<file path="src/rtl/data_sync_hs.sv">
// Destination-side CDC receiver: per-channel request synchronizer, bus capture on the
// detected event, valid/ready hold toward the consumer and toggle acknowledge to the source.
module data_sync_hs_ch #(
  parameter int NUM_STAGES = 2,
  parameter int BUS_WIDTH  = 8,
  parameter int REQ_MODE   = 1
) (
  input  logic                 CLK,
  input  logic                 RST,
  input  logic                 req_async,
  input  logic [BUS_WIDTH-1:0] unsync_bus,
  output logic [BUS_WIDTH-1:0] sync_bus,
  output logic                 sync_valid,
  input  logic                 sync_ready,
  output logic                 ack_toggle,
  output logic                 err_drop
);
  typedef enum logic {IDLE = 1'b0, FULL = 1'b1} state_t;

  logic [NUM_STAGES-1:0] sync_pipe;
  logic                  prev;
  logic                  last;
  logic                  evt;
  logic                  fire;
  state_t                state, state_nxt;
  logic [BUS_WIDTH-1:0]  data_nxt;
  logic                  ack_nxt, err_nxt;

  assign last = sync_pipe[NUM_STAGES-1];

  always_ff @(posedge CLK or negedge RST)
    if (!RST) begin
      sync_pipe <= '0;
      prev      <= 1'b0;
    end else begin
      sync_pipe <= {sync_pipe[NUM_STAGES-2:0], req_async};
      prev      <= last;
    end

  if (REQ_MODE == 0) begin : g_lvl
    // A level already high at reset release must not look like a rise: hold off
    // edge detection until both last and prev carry post-reset samples.
    logic [NUM_STAGES:0] arm_pipe;
    always_ff @(posedge CLK or negedge RST)
      if (!RST) arm_pipe <= '0;
      else      arm_pipe <= {arm_pipe[NUM_STAGES-1:0], 1'b1};
    assign evt = last & ~prev & arm_pipe[NUM_STAGES];
  end else begin : g_tgl
    assign evt = last ^ prev;
  end

  assign sync_valid = (state == FULL);

  always_comb begin
    state_nxt = state;
    data_nxt  = sync_bus;
    ack_nxt   = ack_toggle;
    err_nxt   = err_drop;
    fire      = (state == FULL) & sync_ready;
    unique case (state)
      IDLE: if (evt) begin
        state_nxt = FULL;
        data_nxt  = unsync_bus;
      end
      FULL: if (fire) begin
        ack_nxt = ~ack_toggle;
        // back-to-back: refill in the same cycle the consumer drains
        if (evt) data_nxt  = unsync_bus;
        else     state_nxt = IDLE;
      end else if (evt) begin
        err_nxt = 1'b1;
      end
      default: ;
    endcase
  end

  always_ff @(posedge CLK or negedge RST)
    if (!RST) begin
      state      <= IDLE;
      sync_bus   <= '0;
      ack_toggle <= 1'b0;
      err_drop   <= 1'b0;
    end else begin
      state      <= state_nxt;
      sync_bus   <= data_nxt;
      ack_toggle <= ack_nxt;
      err_drop   <= err_nxt;
    end
endmodule

module data_sync_hs #(
  parameter int NUM_STAGES = 2,
  parameter int BUS_WIDTH  = 8,
  parameter int NUM_CH     = 2,
  parameter int REQ_MODE   = 1
) (
  input  logic                        CLK,
  input  logic                        RST,
  input  logic [NUM_CH-1:0]           req_async,
  input  logic [NUM_CH*BUS_WIDTH-1:0] unsync_bus,
  output logic [NUM_CH*BUS_WIDTH-1:0] sync_bus,
  output logic [NUM_CH-1:0]           sync_valid,
  input  logic [NUM_CH-1:0]           sync_ready,
  output logic [NUM_CH-1:0]           ack_toggle,
  output logic [NUM_CH-1:0]           err_drop
);
  logic [NUM_CH-1:0][BUS_WIDTH-1:0] din, dout;

  assign din      = unsync_bus;
  assign sync_bus = dout;

  for (genvar c = 0; c < NUM_CH; c++) begin : g_ch
    data_sync_hs_ch #(
      .NUM_STAGES(NUM_STAGES),
      .BUS_WIDTH (BUS_WIDTH),
      .REQ_MODE  (REQ_MODE)
    ) u_ch (
      .CLK       (CLK),
      .RST       (RST),
      .req_async (req_async[c]),
      .unsync_bus(din[c]),
      .sync_bus  (dout[c]),
      .sync_valid(sync_valid[c]),
      .sync_ready(sync_ready[c]),
      .ack_toggle(ack_toggle[c]),
      .err_drop  (err_drop[c])
    );
  end
endmodule

</file>
<file path="config.mk">
export PLATFORM = ihp-sg13g2
export DESIGN_NAME = data_sync_hs
export DESIGN_NICKNAME = d
export VERILOG_FILES = /design/src/rtl/data_sync_hs.sv
export SDC_FILE = /design/constraint.sdc
export NUM_CORES = 1
export LEC_CHECK = 0
export BUFFER_PORTS_ARGS = -buffer_cell sg13g2_buf_2
export CORE_MARGIN = 20
export CORE_UTILIZATION = 25
export CTS_CLUSTER_DIAMETER = 50
export DETAILED_ROUTE_END_ITERATION = 6
export GPL_TIMING_DRIVEN = 0
export HOLD_SLACK_MARGIN = 0.08
export MAX_ROUTING_LAYER = Metal4
export PLACE_DENSITY = 0.46
export RECOVER_POWER = 25
export SYNTH_ARGS = -nofsm -noshare
export SYNTH_HDL_FRONTEND = slang
export SYNTH_SLANG_ARGS = --single-unit
</file>
<file path="constraint.sdc">
create_clock -name CLK -period 2.5 [get_ports CLK]
set_clock_uncertainty 0.1 [all_clocks]
set_input_delay 0.375 -clock CLK [delete_from_list [all_inputs] [get_ports CLK]]
set_output_delay 0.375 -clock CLK [all_outputs]
set_load 0.02 [all_outputs]
</file>
==> results.py, run 1 <==
metrics = {
    "synthesis": {
        "distinct_cell_type_count_after_synthesis": 8,
        "synth_fp_nets": 88,
        "seq_area_frac_synth_pct": 73.3,
        "syn-cell-area_mm2": 0.00187,
        "post_synth.cell_area_avg_um2": 28.4,
        "ys.warnings.count": 1,
        "synthCells": 66,
        "synth_seq_cells": 28,
    },
    "clock_tree": {
        "setup_fix_bufs_post_cts": 0,
        "cts.htree.levels": 2,
        "cts_buffers": 5,
        "cts-root-to-sink-buffers": 2,
        "cts_hold_repair.buffers": 0,
        "cts_tree": "built",
        "clock_latency_ns": 0.19,
        "clkSlewWorstSetupHoldPaths_ns": 0.05,
        "ctsResizeCount": 0,
        "cts_root_buf": "sg13g2_buf_4",
        "tritoncts_num_sinks": 28,
    },
    "timing": {
        "final.min_clock_period_ns": 1.03,
        "max_slew_margin_pct": 89.5,
        "setup_tns_ns": 0,
        "maxSlewViolCount": 0,
        "max_slew.worst_pin.slew_ns": 0.263,
        "period_share_pct": 41.2,
        "final.hold.worst_slack_ns": 0.0936,
        "drv_fanout": 0,
        "setup-violations-final": 0,
        "rsz0062_at_grt": "false",
        "finalHoldViolations": 0,
        "achievable_freq_mhz": 971,
    },
    "global_routing": {
        "groute.usage.overall_pct": 4.30,
        "grt_pass1_vias": 725,
        "grt_use_metal4_pct": 0,
        "globalRoutemetal2Util_pct": 6.73,
        "overflow": 0,
        "grt_first_pass_wirelength_um": 5040,
        "grt_use_metal3_pct": 5.70,
        "antenna_found_initial": 0,
        "top_usage_layer": "Metal2",
        "grt_max_degree": 9,
    },
    "power": {
        "power.density_mw_per_mm2": 450,
        "total_leakage_power_nw": 313,
        "vdd_drop_max_mv": 2.62,
    },
    "layout": {
        "syn_to_final_growth_pct": 26.0,
        "post-route-cell-area_mm2": 0.00236,
        "post-route-util_pct": 33.0,
        "antenna_cells_inserted": 0,
        "finish.cell_count_without_fillers": 118,
        "final_cell_mix": "40 x sg13g2_buf_2, 28 x sg13g2_dfrbpq_1, 16 x sg13g2_mux2_1",
        "most_common_cell_after_layout_fill_and_taps_aside": "sg13g2_buf_2",
        "layout_cell_share_with_drive_strength_beyond_1_pct": 39.8,
        "layout.filler_cells": 462,
        "final_nets": 142,
    },
    "drt": {
        "wl_um": 3410,
        "final_antenna_net_count": 0,
        "first_drt_iteration_drcs": 4,
        "drt_drc_violations_left": 0,
        "routedWlPerCell_um": 28.9,
        "drt_pre_antenna_iters": 2,
        "drt-vias-per-instance": 5.09,
        "via_count": 601,
    },
    "floorplan": {
        "fp.dieArea_mm2": 0.0160,
        "initial_cell_density_of_the_core_pct": 26.2,
        "die_height_um": 127,
        "placeableCoreArea_mm2": 0.00715,
        "top_level_port_count": 44,
        "die_w_um": 127,
        "placement_rows": 22,
        "num_tap_cells": 0,
    },
    "worst_hold_path": {
        "min_path_type": "reg -> reg",
    },
    "placement": {
        "placed_area_mm2": 0.00229,
        "place_hpwl_um": 2750,
        "dp_cells": 113,
        "port_buffers": 43,
        "gp_routability_congestion": 0.634,
    },
    "flow_run": {
        "count_of_maximum_capacitance_violations": 0,
    },
    "worst_setup_path": {
        "worst_ep_arrival_ns": 0.55,
        "timing.critical_path.to_type": "primary output",
        "start_kind": "register",
        "required_ns": 2.03,
        "highest_net_fanout_along_the_worst_path": 2,
        "timing_worst_setup_path_type": "reg -> out",
    },
    "outcome": {
        "status": "finished, final reports clean",
    },
}
-- cell type report --
cell class	instances	area (um2)	share of cell area [%]
plain buffers	6	43.5	1.85
clock buffers	5	72.6	3.08
multi-input cells	32	457	19.4
flip-flops and latches	28	1370	58.2
repair buffers	47	414	17.5
-- state kept, by name, summed over array words and instances, names as in the netlist --
name	count
g_ch.u_ch.sync_bus	16
g_ch.u_ch.sync_pipe	4
g_ch.u_ch.err_drop	2
g_ch.u_ch.ack_toggle	2
g_ch.u_ch.prev	2
g_ch.u_ch.sync_valid	2
-- path summary, 6_finish.rpt --
check | depth (start not counted) | end | startpoint | slack (ns)
hold reg to reg | 0 | g_ch[1].u_ch.sync_pipe[1]$_DFF_PN0_ | g_ch[1].u_ch.sync_pipe[0]$_DFF_PN0_ | 0.09
setup / recovery | 2 | ack_toggle[0] | g_ch[0].u_ch.ack_toggle$_DFFE_PN0P_ | 1.47
hold / removal | 0 | g_ch[1].u_ch.sync_pipe[1]$_DFF_PN0_ | g_ch[1].u_ch.sync_pipe[0]$_DFF_PN0_ | 0.09
min in group asynchronous | 2 | g_ch[1].u_ch.sync_bus[3]$_DFFE_PN0P_ | RST | 0.47
max in group asynchronous | 3 | g_ch[0].u_ch.err_drop$_DFFE_PN0P_ | RST | 1.48
setup reg to reg | 3 | g_ch[0].u_ch.sync_bus[6]$_DFFE_PN0P_ | g_ch[0].u_ch.sync_pipe[1]$_DFF_PN0_ | 1.51
-- cells by family (layout without fill, tap and decap cells) --
| group | count (synthesis) | count (layout) | synth area share [%] |
|---|---|---|---|
| buffers and inverters | 6 | 58 | 2.33 |
| flip-flops | 28 | 28 | 73.3 |
| XOR/XNOR | 4 | 4 | 3.10 |
| multiplexers | 16 | 16 | 15.5 |
| AND/OR/NAND/NOR | 12 | 12 | 5.81 |
-- layer usage --
metal   part of all wire (%)  wire [um]  up-vias
Metal1                     -          -      343
Metal3                    51       1730        0
Metal2                    49       1680      258
Metal4                     0          0        0
Metal5                     0          0        -
-- stage by stage --
stage	power, mW	setup WS (ns)
final	1.06	1.47
after global routing	1.11	1.39
after CTS	1.08	1.45
after detailed placement	0.913	1.27
after global placement	0.907	1.36
after floorplan	0.824	1.51
-- worst max-delay path: stages, from the launching register on --
cell	delay [ns]
sg13g2_dfrbpq_1	0.20
sg13g2_buf_1	0.07
sg13g2_buf_2	0.09
-- where the power goes --
group | switching (mW) | internal (mW)
Clock | 0.0884 | 0.0740
Sequential | 0.0249 | 0.689
Combinational | 0.0900 | 0.0952
-- cell usage after synthesis --
cell type         n  share of area [%]
sg13g2_nor2_2     2                1.2
sg13g2_mux2_1    16                 16
sg13g2_nand2_1    2               0.78
sg13g2_dfrbpq_1  28                 73
sg13g2_xnor2_1    4                3.1
sg13g2_buf_1      6                2.3
sg13g2_nor2b_1    2               0.97
sg13g2_nand2b_1   6                2.9
No activity file was read; power rests on OpenSTA's default activity.
==> run 2: changes to the inputs <==
--- a/config.mk
+++ b/config.mk
@@ -13,7 +13,7 @@
 export GPL_TIMING_DRIVEN = 0
 export HOLD_SLACK_MARGIN = 0.08
 export MAX_ROUTING_LAYER = Metal4
-export PLACE_DENSITY = 0.46
+export PLACE_DENSITY = 0.47
 export RECOVER_POWER = 25
 export SYNTH_ARGS = -nofsm -noshare
 export SYNTH_HDL_FRONTEND = slang
==> constraint.sdc (replaced) <==
create_clock -name CLK -period 0.9 [get_ports CLK]
set_clock_uncertainty 0.1 [all_clocks]
set_input_delay 0.135 -clock CLK [delete_from_list [all_inputs] [get_ports CLK]]
set_output_delay 0.135 -clock CLK [all_outputs]
set_load 0.02 [all_outputs]
==> run 2 against run 1 <==
Effect of this change: clock power grew to 2.8 times the previous value; die area stayed put; count of clock-buffer cells in the layout stayed put; via count is 14% higher; sequential power grew to 2.8 times the previous value; first-iteration DRC count is 130% higher; critical path type is now reg -> reg.
==> results.py, run 2 (synthesized netlist as in run 1, its figures left out) <==
metrics = {
    "placement": {
        "gp_routability_congestion": 0.655,
        "place_worst_setup_slack_ns": -0.107,
        "port_buffers": 43,
        "placed_area_mm2": 0.00229,
        "dp_cells": 113,
        "place_hpwl_um": 2850,
    },
    "global_routing": {
        "globalRoutemetal2Util_pct": 7.48,
        "grt_use_metal3_pct": 5.97,
        "grt_use_metal4_pct": 0,
        "grt_first_pass_wirelength_um": 5580,
        "grt_pass1_vias": 793,
        "groute.usage.overall_pct": 4.63,
        "grt_max_degree": 9,
        "top_usage_layer": "Metal2",
        "overflow": 0,
        "antenna_found_initial": 0,
    },
    "worst_setup_path": {
        "cp_max_stage_cell": "sg13g2_dfrbpq_1",
        "worst_ep_arrival_ns": 0.85,
        "r2r_setup_slack_ns": 0.04,
        "worst_path_dominant_cell_family": "flip-flops",
        "timing.critical_path.to_type": "register",
        "required_ns": 0.88,
        "path_cells": "xnor2_1, nor2_2, buf_8, mux2_1",
        "max_stage_delay_ns": 0.19,
        "start_kind": "register",
        "timing.critical_path.buf_inv": 1,
        "timing_worst_setup_path_type": "reg -> reg",
        "highest_net_fanout_along_the_worst_path": 8,
    },
    "layout": {
        "syn_to_final_growth_pct": 45.2,
        "layout_top_registers": "g_ch.u_ch.sync_bus (16), g_ch.u_ch.sync_pipe (4)",
        "post-route-cell-area_mm2": 0.00272,
        "antenna_cells_inserted": 0,
        "most_common_cell_after_layout_fill_and_taps_aside": "sg13g2_buf_2",
        "final_nets": 163,
        "seq_area_mm2": 0.00137,
        "layout_cell_share_with_drive_strength_beyond_1_pct": 38.1,
        "final_cell_mix": "42 x sg13g2_buf_2, 28 x sg13g2_dfrbpq_1, 18 x sg13g2_dlygate4sd3_1",
        "finish.cell_count_without_fillers": 139,
        "layout.filler_cells": 456,
        "area_taken_by_multi_input_logic_gates_um2": 464,
        "largest_register_ffs": 16,
        "regMostFlops": "g_ch.u_ch.sync_bus",
    },
    "power": {
        "power_mw": 3.03,
        "power.density_mw_per_mm2": 1110,
        "vdd_drop_max_mv": 8.52,
        "total_leakage_power_nw": 295,
    },
    "floorplan": {
        "initial_cell_density_of_the_core_pct": 26.2,
        "num_tap_cells": 0,
        "placement_rows": 22,
        "top_level_port_count": 44,
        "fp.dieArea_mm2": 0.0160,
        "placeableCoreArea_mm2": 0.00715,
        "die_w_um": 127,
        "die_height_um": 127,
    },
    "drt": {
        "drt-vias-per-instance": 4.92,
        "routedWlPerCell_um": 26.7,
        "wl_um": 3710,
        "drt_drc_violations_left": 0,
        "first_drt_iteration_drcs": 9,
        "via_count": 684,
        "drt_pre_antenna_iters": 2,
        "final_antenna_net_count": 0,
    },
    "timing": {
        "rsz0062_at_grt": "true",
        "maxSlewViolCount": 0,
        "final.min_clock_period_ns": 0.865,
        "achievable_freq_mhz": 1160,
        "final.hold.worst_slack_ns": 0.0331,
        "drv_fanout": 0,
        "finalHoldViolations": 0,
        "max_slew_margin_pct": 90.6,
        "max_slew.worst_pin.slew_ns": 0.237,
        "timing.final.ws_setup_ns": 0.0354,
        "setup-violations-final": 0,
        "period_share_pct": 96.1,
    },
    "clock_tree": {
        "cts_tree": "built",
        "cts.htree.levels": 2,
        "cts-root-to-sink-buffers": 2,
        "cts_root_buf": "sg13g2_buf_4",
        "cts_hold_repair.buffers": 18,
        "clkSlewWorstSetupHoldPaths_ns": 0.05,
        "tritoncts_num_sinks": 28,
        "clock_latency_ns": 0.19,
        "cts_buffers": 5,
    },
    "outcome": {
        "status": "finished, final reports clean",
    },
    "worst_hold_path": {
        "min_path_type": "in -> reg",
    },
    "flow_run": {
        "count_of_maximum_capacitance_violations": 0,
    },
}
-- run 2: cell types whose count changed in the layout (fill, tap and decap cells not counted) --
| cell | change |
|---|---|
| sg13g2_buf_1 | -1 |
| sg13g2_buf_2 | +2 |
| sg13g2_buf_8 | +2 |
| sg13g2_dlygate4sd3_1 | +18 |
| sg13g2_nor2b_1 | -2 |
| sg13g2_nor2b_2 | +2 |
-- run 2: through the flow --
stage	TNS, ns	util (%)
floorplan	0	-
global route	-0.0218	38.0
CTS	0	37.9
detailed placement	-2.04	32.1
finish	0	38.0
global placement	-0.943	31.7
-- run 2: power breakdown --
group | internal, mW | switching, mW | total [mW]
logic | 0.330 | 0.264 | 0.595
registers | 1.91 | 0.0696 | 1.98
clock network | 0.206 | 0.244 | 0.450
total | 2.45 | 0.578 | 3.03
-- run 2: routing by layer --
| layer | up-vias | routed length, um | share of wire, % |
|---|---|---|---|
| Metal5 | - | 0 | 0 |
| Metal4 | 0 | 0 | 0 |
| Metal3 | 0 | 1900 | 51 |
| Metal2 | 299 | 1810 | 49 |
| Metal1 | 385 | - | - |
-- run 2: area by class of cell --
type / instances / share of cell area (%)
timing repair buffer: 68 / 28.2
sequential: 28 / 50.5
buffer: 6 / 1.60
multi-input combinational: 32 / 17.1
clock buffer: 5 / 2.67
-- run 2: repair_timing --
action                                 in CTS  in global routing
setup endpoints to repair                  16                 16
gates resized for setup                     0                  2
endpoints found under the hold margin      22                  5
setup buffers                               2                  1
pin swaps                                   2                  2
-- run 2: worst paths after layout --
| check | startpoint | endpoint | depth (start not counted) |
|---|---|---|---|
| max | g_ch[0].u_ch.sync_pipe[1]$_DFF_PN0_ | g_ch[0].u_ch.sync_bus[1]$_DFFE_PN0P_ | 4 |
| min | sync_ready[0] | g_ch[0].u_ch.ack_toggle$_DFFE_PN0P_ | 3 |
| max reg2reg | g_ch[0].u_ch.sync_pipe[1]$_DFF_PN0_ | g_ch[0].u_ch.sync_bus[1]$_DFFE_PN0P_ | 4 |
| min reg2reg | g_ch[0].u_ch.sync_pipe[0]$_DFF_PN0_ | g_ch[0].u_ch.sync_pipe[1]$_DFF_PN0_ | 0 |
| max in group asynchronous | RST | g_ch[0].u_ch.prev$_DFF_PN0_ | 3 |
| min in group asynchronous | RST | g_ch[1].u_ch.sync_bus[2]$_DFFE_PN0P_ | 2 |
-- run 2: tightest hold or removal path, stage by stage --
cell            delay, ns
sg13g2_buf_2         0.06
sg13g2_nand2_1       0.04
sg13g2_xnor2_1       0.05
